**src/rtl/mem_stage.sv**
```systemverilog
// Memory-access stage: issues data-memory requests, aligns and extends load data,
// flags misaligned/illegal accesses and registers the MEM/WB writeback fields.
module mem_stage #(
   parameter int unsigned WIDTH = 32
) (
   input  logic             clk,
   input  logic             rst,
   input  logic [WIDTH-1:0] mem_alu_result,
   input  logic [WIDTH-1:0] mem_reg_data2,
   input  logic [4:0]       mem_rd,
   input  logic [2:0]       mem_funct3,
   input  logic [6:0]       mem_opcode,
   input  logic             mem_reg_wr_en,
   input  logic             mem_mem_to_reg,
   input  logic [1:0]       mem_wb_sel,
   input  logic [WIDTH-1:0] mem_pc_plus4,
   input  logic             mem_mem_wr_en,
   output logic             dmem_req_valid,
   input  logic             dmem_req_ready,
   output logic [WIDTH-1:0] dmem_req_addr,
   output logic             dmem_req_we,
   output logic [WIDTH-1:0] dmem_req_wdata,
   output logic [3:0]       dmem_req_be,
   input  logic             dmem_rsp_valid,
   input  logic [WIDTH-1:0] dmem_rsp_rdata,
   output logic             stall_req,
   output logic [WIDTH-1:0] wb_result,
   output logic [4:0]       wb_rd,
   output logic             wb_reg_wr_en,
   output logic             wb_mem_to_reg,
   output logic             mem_exc,
   output logic [WIDTH-1:0] mem_exc_addr
);

   localparam logic [6:0] OP_LOAD = 7'b0000011;

   typedef enum logic [1:0] {IDLE, WAIT_RSP, DONE} state_t;

   state_t           state;
   logic             is_load, is_store, is_mem;
   logic             misaligned, illegal, fault, mem_go;
   logic [1:0]       off;
   logic [15:0]      lane;
   logic [WIDTH-1:0] load_ext, load_data, wb_next;

   // Access classification and fault detection
   always_comb begin
      is_load    = (mem_opcode == OP_LOAD);
      is_store   = mem_mem_wr_en;
      is_mem     = is_load || is_store;
      off        = mem_alu_result[1:0];
      misaligned = ((mem_funct3[1:0] == 2'b01) && off[0]) ||
                   ((mem_funct3[1:0] == 2'b10) && (off != 2'b00));
      if (is_store)
         illegal = (mem_funct3 > 3'b010);
      else
         illegal = (mem_funct3 == 3'b011) || (mem_funct3[2:1] == 2'b11);
      fault  = is_mem && (misaligned || illegal);
      mem_go = is_mem && !fault;
   end

   // Stall depends only on state and the EX/MEM instruction
   assign dmem_req_valid = (state == IDLE) && mem_go;
   assign stall_req      = dmem_req_valid || (state == WAIT_RSP);
   assign dmem_req_addr  = {mem_alu_result[WIDTH-1:2], 2'b00};
   assign dmem_req_we    = is_store;

   always_comb begin
      dmem_req_wdata = mem_reg_data2;
      dmem_req_be    = 4'b1111;
      case (mem_funct3[1:0])
         2'b00: begin
            dmem_req_wdata = {4{mem_reg_data2[7:0]}};
            dmem_req_be    = 4'b0001 << off;
         end
         2'b01: begin
            dmem_req_wdata = {2{mem_reg_data2[15:0]}};
            dmem_req_be    = 4'b0011 << off;
         end
         default: ;
      endcase
   end

   // Load lane extraction and sign/zero extension
   always_comb begin
      lane     = 16'(dmem_rsp_rdata >> {off, 3'b000});
      load_ext = dmem_rsp_rdata;
      case (mem_funct3)
         3'b000:  load_ext = {{(WIDTH-8){lane[7]}}, lane[7:0]};
         3'b100:  load_ext = {{(WIDTH-8){1'b0}}, lane[7:0]};
         3'b001:  load_ext = {{(WIDTH-16){lane[15]}}, lane};
         3'b101:  load_ext = {{(WIDTH-16){1'b0}}, lane};
         default: ;
      endcase
   end

   always_comb begin
      case (mem_wb_sel)
         2'b01:   wb_next = load_data;
         2'b10:   wb_next = mem_pc_plus4;
         default: wb_next = mem_alu_result;
      endcase
   end

   // Access FSM and load-response latch
   always_ff @(posedge clk or posedge rst) begin
      if (rst) begin
         state     <= IDLE;
         load_data <= '0;
      end else begin
         case (state)
            IDLE:
               if (mem_go && dmem_req_ready)
                  state <= is_store ? DONE : WAIT_RSP;
            WAIT_RSP:
               if (dmem_rsp_valid) begin
                  load_data <= load_ext;
                  state     <= DONE;
               end
            DONE:    state <= IDLE;
            default: state <= IDLE;
         endcase
      end
   end

   // MEM/WB register; a stall inserts a bubble by dropping the write enable
   always_ff @(posedge clk or posedge rst) begin
      if (rst) begin
         wb_result     <= '0;
         wb_rd         <= '0;
         wb_reg_wr_en  <= 1'b0;
         wb_mem_to_reg <= 1'b0;
         mem_exc       <= 1'b0;
         mem_exc_addr  <= '0;
      end else begin
         mem_exc <= 1'b0;
         if (stall_req) begin
            wb_reg_wr_en <= 1'b0;
         end else begin
            wb_result     <= wb_next;
            wb_rd         <= mem_rd;
            wb_mem_to_reg <= mem_mem_to_reg;
            wb_reg_wr_en  <= mem_reg_wr_en && !fault;
            if (fault) begin
               mem_exc      <= 1'b1;
               mem_exc_addr <= mem_alu_result;
            end
         end
      end
   end

endmodule

```
**config.mk**
```make
export PLATFORM = ihp-sg13g2
export DESIGN_NAME = mem_stage
export DESIGN_NICKNAME = d
export VERILOG_FILES = /design/src/rtl/mem_stage.sv
export SDC_FILE = /design/constraint.sdc
export NUM_CORES = 1
export LEC_CHECK = 0
export BUFFER_PORTS_ARGS = -buffer_cell sg13g2_buf_4
export CAP_MARGIN = 15
export CORE_UTILIZATION = 45
export CTS_BUF_LIST = sg13g2_buf_4
export CTS_CLUSTER_SIZE = 6
export DETAILED_ROUTE_END_ITERATION = 10
export PLACE_DENSITY = 0.76
export SKIP_CTS_REPAIR_TIMING = 1
export SKIP_LAST_GASP = 1
export SYNTH_ARGS = -nofsm -noshare
export SYNTH_HDL_FRONTEND = slang
export SYNTH_SLANG_ARGS = --single-unit
export TNS_END_PERCENT = 10
```
**constraint.sdc**
```tcl
create_clock -name clk -period 2.83 [get_ports clk]
set_input_delay 0.4245 -clock clk [delete_from_list [all_inputs] [get_ports clk]]
set_output_delay 0.4245 -clock clk [all_outputs]
set_load 0.05 [all_outputs]
```
==> results of run 1 <==
==> routing by layer <==
metal / vias to the layer above / track usage [%]
Metal4: 2 / 0.1720
Metal5: - / 0
Metal1: 2798 / -
Metal2: 2511 / 27.29
Metal3: 136 / 16.50
==> how the worst max path moves through the flow <==
stage / from / cells past startpoint / end / slack (ns)
2_1_floorplan: rst / 1 / load_data[0]$_DFFE_PP0P_ / 0.38
3_3_place_gp: mem_funct3[0] / 7 / wb_result[29]$_DFFE_PP0N_ / 0.92
3_5_place_dp: mem_funct3[0] / 7 / wb_result[19]$_DFFE_PP0N_ / 0.88
4_1_cts: mem_funct3[0] / 5 / dmem_req_wdata[11] / 1.01
5_1_grt: mem_funct3[0] / 7 / dmem_req_wdata[24] / 0.95
6_report: mem_funct3[0] / 5 / dmem_req_wdata[11] / 1.00
==> cell usage after synthesis, types with 2 or more instances <==
library cell,instances
dfrbpq_1,106
mux2_1,105
buf_1,73
inv_1,69
o21ai_1,65
a22oi_1,57
a21oi_1,37
nand2_1,19
nand2b_1,18
nor2b_1,13
a221oi_1,9
nand3b_1,9
buf_16,5
buf_2,5
nor2_1,5
or2_1,5
buf_8,4
nand4_1,3
buf_4,2
nor2_2,2
==> worst max-delay path: stages <==
cell	delay, ns
buf_4	0.06
buf_1	0.12
nor2_1	0.41
mux2_1	0.26
buf_4	0.11
==> power groups by stage <==
stage	Sequential, µW	Clock (µW)	Combinational (µW)
5_1_grt	2580	615	1350
2_1_floorplan	2830	0	518
3_3_place_gp	2580	0	1250
4_1_cts	2560	562	1280
6_report	2560	549	1270
3_5_place_dp	2590	0	1280
==> metrics by stage <==
step                      instances  area (µm²)  worst slack (ns)
after global routing            923       15020            0.9468
after detailed placement        900       14740            0.8761
after global placement          900       14740            0.9176
after CTS                       923       15020             1.005
after floorplan                 622       10880            0.3758
final                           923       15020             1.002
==> cell type report <==
| class | count | area [µm²] |
|---|---|---|
| timing repair buffer | 367 | 4790 |
| tie | 2 | 14.52 |
| clock inverter | 6 | 32.66 |
| clock buffer | 17 | 246.8 |
| sequential | 106 | 5193 |
| inverter | 69 | 375.6 |
| multi-input combinational | 356 | 4371 |
| fill | 1158 | 8419 |
==> cells by family (layout without fill, tap and decap cells) <==
kind of cell	count (synthesis)	after routing
AOI/OAI and AO/OA	170	170
buffers and inverters	158	459
DFF	106	106
muxes	105	105
and+or+nand+nor	80	80
other	1	2
xor gates and xnor gates	1	1
==> out/metrics.csv, run 1 <==
metric;value;unit
status;finished, violations left;
violated checks;max-fanout violations;
FF-to-FF setup slack;1.41;ns
CTS tree;done;
Tmin final;1.828;ns
Worst Path Arrival;1.40;ns
XOR/XNOR Fraction of Synth Area;0.1335;%
via count;5447;
Reg2Reg Capture Point;wb_result[19]$_DFFE_PP0N_;
Reg clk slew, reported paths;0.05;ns
fin. max-slew vios;0;
PwrDens;291.4;nW/µm²
post-detail-place hpwl;25320;µm
post-synthesis compound-gate area fraction;15.65;%
Peak Freq;0.5471;GHz
site row count;40;
Largest regs;load_data: 32 flops, mem_exc_addr: 32 flops, wb_result: 32 flops;
first-pass GRT wire length;43360;µm
worst clock skew;0.005090;ns
full die area;36270;µm²
post-synth cell types;30;
Yosys reg bits;106;
worst vdd ir;0.006970;V
clock network fraction of total power;12.5;%
Bufs on Longest Clock Path;2;
final setup TNS;0;ns
Yosys top cell area share;47.77;%
RSZ-0062 raised after global routing;false;
worst-margin pin slew;0.4987;ns
Pint;3209;µW
vias in the first global route;5719;
Period Utilization, post-route;64.59;%
main combinational cell family by area after synthesis;multiplexers;
Startpoint Class;input port;
DR WL Metal3;12790;µm
dominant cell type by area after synthesis;dfrbpq_1;
Comb pwr share;29.1;%
die height;190.4;µm
I/O Pins;295;
worst min-delay path class;register to register;
number of diodes;0;
mux cell area share after synthesis;17.53;%
Tot GR Track Use;10.70;%
final setup violation count;0;
hold depth;1;
P_sw;1167;µW
WL Metal2;15770;µm
hold endpoint;state[0]$_DFFE_PP0P_;
simple-gate share of the synthesized area;6.877;%
CTS Sinks;106;
Initial Utilization;46.38;%
routed length on Metal4;851;µm
sequential share of power;58.4;%
Final GP Congestion;0.6143;
DRT antenna net count;0;
total power;4377;µW
min-delay src;state[1]$_DFFE_PP0P_;
DR top layer;Metal5;
Yosys warnings;1;
element type at the critical path end;output port;
max-fanout violation count;1;
Skew-Pair Late Insertion Delay;0.30;ns
gr ovfl total;0;
Post-synth top flop;dfrbpq_1;
Via-to-Cell Ratio;5.901;
Slew HR;80.11;%
CP Class;input port to output port;
Worst R2R Path Depth;5;
DRT iter0 DRCs;306;
# port buffers;292;
Tapcell Cnt;0;
most frequent cells in the layout;buf_4 (309), dfrbpq_1 (106), mux2_1 (105), inv_1 (75), buf_1 (71);
Clock Tree Root;buf_4;
TritonRoute pass-1 iters;4;
largest net degree at the start of global routing;17;
initial antenna violation count;0;
RR Startpoint;state[0]$_DFFE_PP0P_;
proportion of layout cells with a drive suffix above 1;34.34;%
Post-route DRC;0;
Core ar.;23440;µm²
Syn Std Cell Area;10870;µm²
die boundary width;190.4;µm
Synth Instances;621;
H-tree levels;4;
final core occ;64.09;%
max-cap viol count;0;
Nets;1071;
Hold Slack;0.2917;ns
hold violation total from the final report;0;
commonest non-fill, non-tap cell in the layout;buf_4;
synthesized area per cell;17.51;µm²
drt total wl;29410;µm
switching portion of total power;26.66;%
Area contributors post-synth;dfrbpq_1 (48%), mux2_1 (18%), a22oi_1 (5.7%);
number of buffers created by CTS;17;
sequential area share after synthesis;47.77;%
Leakage;0.6537;µW
worst-path maximum fanout;8;
Layout area overhead;38.18;%
required time of the worst setup path;2.41;ns
routed length per instance;31.86;µm
No activity file was read; power rests on OpenSTA's default activity.
==> inputs of run 2 (changes only) <==
--- a/config.mk
+++ b/config.mk
@@ -11,7 +11,7 @@
 export CTS_BUF_LIST = sg13g2_buf_4
 export CTS_CLUSTER_SIZE = 6
 export DETAILED_ROUTE_END_ITERATION = 10
-export PLACE_DENSITY = 0.76
+export PLACE_DENSITY = 0.79
 export SKIP_CTS_REPAIR_TIMING = 1
 export SKIP_LAST_GASP = 1
 export SYNTH_ARGS = -nofsm -noshare
==> constraint.sdc (replaced) <==
create_clock -name clk -period 1.45 [get_ports clk]
set_input_delay 0.2175 -clock clk [delete_from_list [all_inputs] [get_ports clk]]
set_output_delay 0.2175 -clock clk [all_outputs]
set_load 0.05 [all_outputs]
==> run 2 against run 1 <==
Effect of this change: the flow still finishes with violations (max-fanout violations); hold slack got worse by 0.18 ns; worst setup slack worse by 0.93 ns; clock-buffer cell count unchanged; final area grew 2.0%; via count up 3.0%; routed wire length increased by 3.9%; final cell count is 2.1% higher; critical endpoint is now stall_req.
==> out/metrics.csv, run 2 (synthesis results as in run 1) <==
metric;value;unit;change
worst-path maximum fanout;7;;-1
status;finished, violations left;;
H-tree levels;4;;unchanged
I/O Pins;295;;unchanged
Core ar.;23440;µm²;unchanged
Largest regs;load_data: 32 flops, mem_exc_addr: 32 flops, wb_result: 32 flops;;
CP Class;input port to output port;;
Tmin final;1.375;ns;
DRT antenna net count;0;;unchanged
fin. max-slew vios;0;;unchanged
largest net degree at the start of global routing;17;;unchanged
initial antenna violation count;0;;unchanged
vias in the first global route;5897;;+3.1%
gr ovfl total;0;;unchanged
register area;5195;µm²;about the same
Nets;1090;;+1.8%
Final GP Congestion;0.6197;;+0.88%
die height;190.4;µm;unchanged
routed length per instance;32.44;µm;+1.8%
Slew HR;87.61;%;+7.5 points
Startpoint Class;input port;;
TritonRoute pass-1 iters;5;;+1
worst clock skew;0.007571;ns;+0.002482 ns
drt total wl;30550;µm;+3.9%
setup slack after layout;0.07461;ns;-0.9276 ns
# port buffers;292;;unchanged
DR WL Metal3;12960;µm;+1.4%
violated checks;max-fanout violations;;
Reg clk slew, reported paths;0.05;ns;about the same
post-detail-place hpwl;26420;µm;+4.3%
required time of the worst setup path;1.23;ns;-1.18 ns
PwrDens;562.3;nW/µm²;+93%
Skew-Pair Late Insertion Delay;0.30;ns;about the same
Initial Utilization;46.38;%;unchanged
Via-to-Cell Ratio;5.954;;+0.90%
DRT iter0 DRCs;375;;+23%
number of buffers created by CTS;17;;unchanged
Clock Tree Root;buf_4;;
Tot GR Track Use;11.14;%;+0.44 points
Post-route DRC;0;;unchanged
commonest non-fill, non-tap cell in the layout;buf_4;;
worst min-delay path class;input port to register;;
Bufs on Longest Clock Path;2;;unchanged
routed length on Metal4;1193;µm;+40%
RSZ-0062 raised after global routing;true;;
via count;5609;;+3.0%
Layout area overhead;40.92;%;
worst-margin pin slew;0.3106;ns;-0.1881 ns
CTS tree;done;;
Period Utilization, post-route;94.85;%;
max-fanout violation count;1;;unchanged
site row count;40;;unchanged
Peak Freq;0.7271;GHz;
element type at the critical path end;output port;;
worst slack, placed;0.007110;ns;-0.8690 ns
final setup violation count;0;;unchanged
Fillers;1135;;-2.0%
full die area;36270;µm²;unchanged
hold violation total from the final report;0;;unchanged
worst vdd ir;0.01051;V;+51%
Tapcell Cnt;0;;unchanged
WL Metal2;16370;µm;+3.8%
CTS Sinks;106;;unchanged
Multi-input gate area;4371;µm²;unchanged
die boundary width;190.4;µm;unchanged
proportion of layout cells with a drive suffix above 1;35.14;%;+0.79 points
most frequent cells in the layout;buf_4 (311), mux2_1 (105), dfrbpq_1 (105), buf_1 (78), inv_1 (74);;
Worst Path Arrival;1.16;ns;-0.24 ns
max-cap viol count;0;;unchanged
total power;8615;µW;+97%
Leakage;0.6427;µW;-1.7%
first-pass GRT wire length;45500;µm;+4.9%
number of diodes;0;;unchanged
-- run 2: changes by cell type in the layout (fill, tap and decap cells not counted) --
cell      change
inv_1         -1
dfrbpq_1      -1
buf_2         +3
buf_1         +7
dfrbpq_2      +1
buf_8         +6
buf_16        +1
inv_2         +1
buf_4         +2
-- run 2: per-stage QoR --
step	hold WS, ns	instances	utilization, %	instance area, µm²	setup TNS [ns]
global placement	0.2643	918	64.11	15030	0
finish	0.1109	942	65.36	15320	0
detailed placement	0.2835	918	64.11	15030	0
floorplan	0.2512	622	-	10880	0
global route	0.07144	942	65.36	15320	-0.006316
CTS	0.09010	941	65.30	15310	0
-- run 2: path summary, 6_finish.rpt --
check / to / slack (ns) / cells past startpoint / start
max: stall_req / 0.07 / 7 / mem_funct3[0]
min: wb_rd[1]$_DFFE_PP0N_ / 0.11 / 2 / mem_rd[1]
max reg2reg: load_data[28]$_DFFE_PP0P_ / 0.28 / 5 / state[0]$_DFFE_PP0P_
min reg2reg: state[0]$_DFFE_PP0P_ / 0.29 / 1 / state[1]$_DFFE_PP0P_
max in group asynchronous: mem_exc_addr[25]$_DFFE_PP0P_ / 0.73 / 4 / rst
min in group asynchronous: load_data[8]$_DFFE_PP0P_ / 0.31 / 3 / rst
-- run 2: routing by layer --
metal,up-vias,GRT usage [%],share of wire (%)
Metal2,2620,29.32,54
Metal4,3,0.2826,3.9
Metal1,2847,-,-
Metal3,139,16.40,42
Metal5,-,0,0.079
-- run 2: power breakdown --
group	internal, µW	switching [µW]
clock network	442	617
logic	1130	1430
registers	4740	263
total	6310	2310
-- run 2: cell type report --
cell class                 count  share of cell area (%)
sequential                   106                   33.91
timing repair buffer         386                   33.18
multi-input combinational    356                   28.53
inverter                      69                   2.463
clock buffer                  17                   1.611
clock inverter                 6                  0.2132
tie                            2                 0.09474
-- run 2: worst max-delay path: stages --
cell and delay (ns):
buf_4 0.07, a221oi_1 0.21, nor2_2 0.10, a221oi_1 0.16
buf_2 0.13, buf_4 0.13, buf_4 0.14
==> inputs of run 3 (changes only) <==
--- a/config.mk
+++ b/config.mk
@@ -11,6 +11,7 @@
 export CTS_BUF_LIST = sg13g2_buf_4
 export CTS_CLUSTER_SIZE = 6
 export DETAILED_ROUTE_END_ITERATION = 10
+export HOLD_SLACK_MARGIN = 0.12
 export PLACE_DENSITY = 0.79
 export SKIP_CTS_REPAIR_TIMING = 1
 export SKIP_LAST_GASP = 1
==> run 3 against run 2 <==
Effect of this change: the run still ends with max-fanout violations unresolved; register-to-register slack about the same; clock-buffer cell count stayed put; flip-flop and latch count unchanged; sequential power barely moved; global-route usage stayed put; clock skew up 0.00062 ns; final cell count increased by 4.8%; maximum frequency about the same; clock power about the same; non-clock buffer count up 45; hold slack improved by 0.045 ns.
==> out/metrics.csv, run 3 (synthesis results as in run 1) <==
metric;value;unit;change
clock network fraction of total power;12.2;%;about the same
most frequent cells in the layout;buf_4 (311), mux2_1 (105), dfrbpq_1 (105), buf_1 (78), inv_1 (74);;
Max stage delay on crit path;0.21;ns;about the same
via count;5866;;+4.6%
max-cap viol count;0;;unchanged
proportion of layout cells with a drive suffix above 1;33.54;%;-1.6 points
post-detail-place hpwl;26420;µm;unchanged
sequential share of power;57.4;%;-0.7 points
Slew HR;87.51;%;-0.10 points
hold violation total from the final report;0;;unchanged
Clock Tree Root;buf_4;;
Peak Freq;0.7271;GHz;about the same
Via-to-Cell Ratio;5.943;;-0.19%
Leakage;0.6184;µW;-3.8%
CP Class;input port to output port;;
Pint;6370;µW;+1.0%
switching portion of total power;26.95;%;+0.15 points
worst-margin pin slew;0.3132;ns;+0.002523 ns
fin. max-slew vios;0;;unchanged
Crit-path slowest cell;a221oi_1;;
Layout area overhead;47.68;%;
Metal2 capacity usage during global routing;29.32;%;unchanged
Placed Instances;918;;unchanged
routed length on Metal4;1088;µm;-8.8%
DRT iter0 DRCs;464;;+24%
Comb pwr share;30.3;%;+0.6 points
element type at the critical path end;output port;;
worst min-delay path class;input port to register;;
Largest regs;load_data: 32 flops, mem_exc_addr: 32 flops, wb_result: 32 flops;;
Tot GR Track Use;11.14;%;unchanged
commonest non-fill, non-tap cell in the layout;buf_4;;
Nets;1135;;+4.1%
Worst Path Arrival;1.16;ns;about the same
Worst R2R Path Depth;5;;unchanged
worst slack, placed;0.007110;ns;unchanged
Final GP Congestion;0.6197;;unchanged
Period Utilization, post-route;94.85;%;about the same
first-pass GRT wire length;45500;µm;unchanged
worst vdd ir;0.01432;V;+36%
Bufs on Longest Clock Path;2;;unchanged
Metal4 Use GR;0.2826;%;unchanged
site row count;40;;unchanged
vias in the first global route;5897;;unchanged
DRT antenna net count;0;;unchanged
WL Metal2;17540;µm;+7.1%
number of diodes;0;;unchanged
CTS tree;done;;
number of buffers created by CTS;17;;unchanged
Startpoint Class;input port;;
routed length per instance;32.41;µm;about the same
hold depth;3;;+1
initial antenna violation count;0;;unchanged
DR WL Metal3;13310;µm;+2.7%
required time of the worst setup path;1.23;ns;about the same
final core occ;68.49;%;+3.1 points
max-fanout violation count;1;;unchanged
Skew-Pair Late Insertion Delay;0.29;ns;about the same
final setup violation count;0;;unchanged
PwrDens;543.2;nW/µm²;-3.4%
violated checks;max-fanout violations;;
final setup TNS;0;ns;unchanged
I/O Pins;295;;unchanged
Initial Utilization;46.38;%;unchanged
most frequent cell on the critical path;buf_4;;
die height;190.4;µm;unchanged
RSZ-0062 raised after global routing;true;;
Metal3 usage;16.40;%;unchanged
CTS Sinks;106;;unchanged
die boundary width;190.4;µm;unchanged
crit-path cells;buf_4 -> a221oi_1 -> nor2_2 -> a221oi_1 -> buf_2 -> buf_4 -> buf_4;;
full die area;36270;µm²;unchanged
Tapcell Cnt;0;;unchanged
setup slack after layout;0.07462;ns;+0.000007700 ns
TritonRoute pass-1 iters;4;;-1
status;finished, violations left;;
H-tree levels;4;;unchanged
Post-Layout Cell Count;987;;+4.8%
Post-route DRC;0;;unchanged
Tmin final;1.375;ns;-0.000007700 ns
# port buffers;292;;unchanged
Core ar.;23440;µm²;unchanged
gr ovfl total;0;;unchanged
global routing's busiest layer;Metal2;;
worst clock skew;0.008195;ns;+0.0006234 ns
P_sw;2350;µW;+1.8%
drt total wl;31990;µm;+4.7%
largest net degree at the start of global routing;17;;unchanged
Reg clk slew, reported paths;0.05;ns;about the same
worst-path maximum fanout;7;;unchanged
## run 3: cell types whose count changed in the layout (fill, tap and decap cells not counted)
cell and delta:
dlygate4sd3_1 +45
## run 3: power by group through the flow
stage,logic (µW),clock network [µW],registers (µW)
floorplan,1010,0,5510
global placement,2490,0,5030
detailed placement,2550,0,5060
CTS,2560,1090,5010
global route,2790,1190,5060
finish,2650,1070,5010
## run 3: per-stage QoR
step,hold WS (ns),instance area (µm²),power (µW)
after floorplan,0.2512,10880,6519
after global placement,0.2643,15030,7522
after detailed placement,0.2835,15030,7615
after CTS,0.09010,15310,8667
after global routing,0.1246,16060,9038
final,0.1561,16060,8721
## run 3: cell type report
class,count,area [µm²]
fillers,1062,7386
repair buffers,431,5819
flip-flops and latches,106,5195
multi-input cells,356,4371
inverters,69,377.4
clock buffers,17,246.8
clock inverters,6,32.66
tie cells,2,14.52
## run 3: metal layers
layer,vias up,part of all wire [%]
Metal1,2942,-
Metal3,165,42
Metal5,-,0.14
Metal2,2753,55
Metal4,6,3.4
## run 3: final timing paths
| path | start | endpoint | slack (ns) |
|---|---|---|---|
| worst max-delay path | mem_funct3[0] | stall_req | 0.07 |
| worst min-delay path | dmem_rsp_rdata[29] | load_data[29]$_DFFE_PP0P_ | 0.16 |
| worst max register to register | state[0]$_DFFE_PP0P_ | load_data[28]$_DFFE_PP0P_ | 0.28 |
| min in group asynchronous | rst | load_data[8]$_DFFE_PP0P_ | 0.32 |
| worst min register to register | load_data[7]$_DFFE_PP0P_ | load_data[7]$_DFFE_PP0P_ | 0.30 |
| max in group asynchronous | rst | mem_exc_addr[25]$_DFFE_PP0P_ | 0.69 |
## run 3: worst max-delay path, delay by kind of cell
family / cells / cell delay (ns)
buffers and inverters: 4 / 0.46
and+or+nand+nor: 1 / 0.10
AOI/OAI and AO/OA: 2 / 0.37
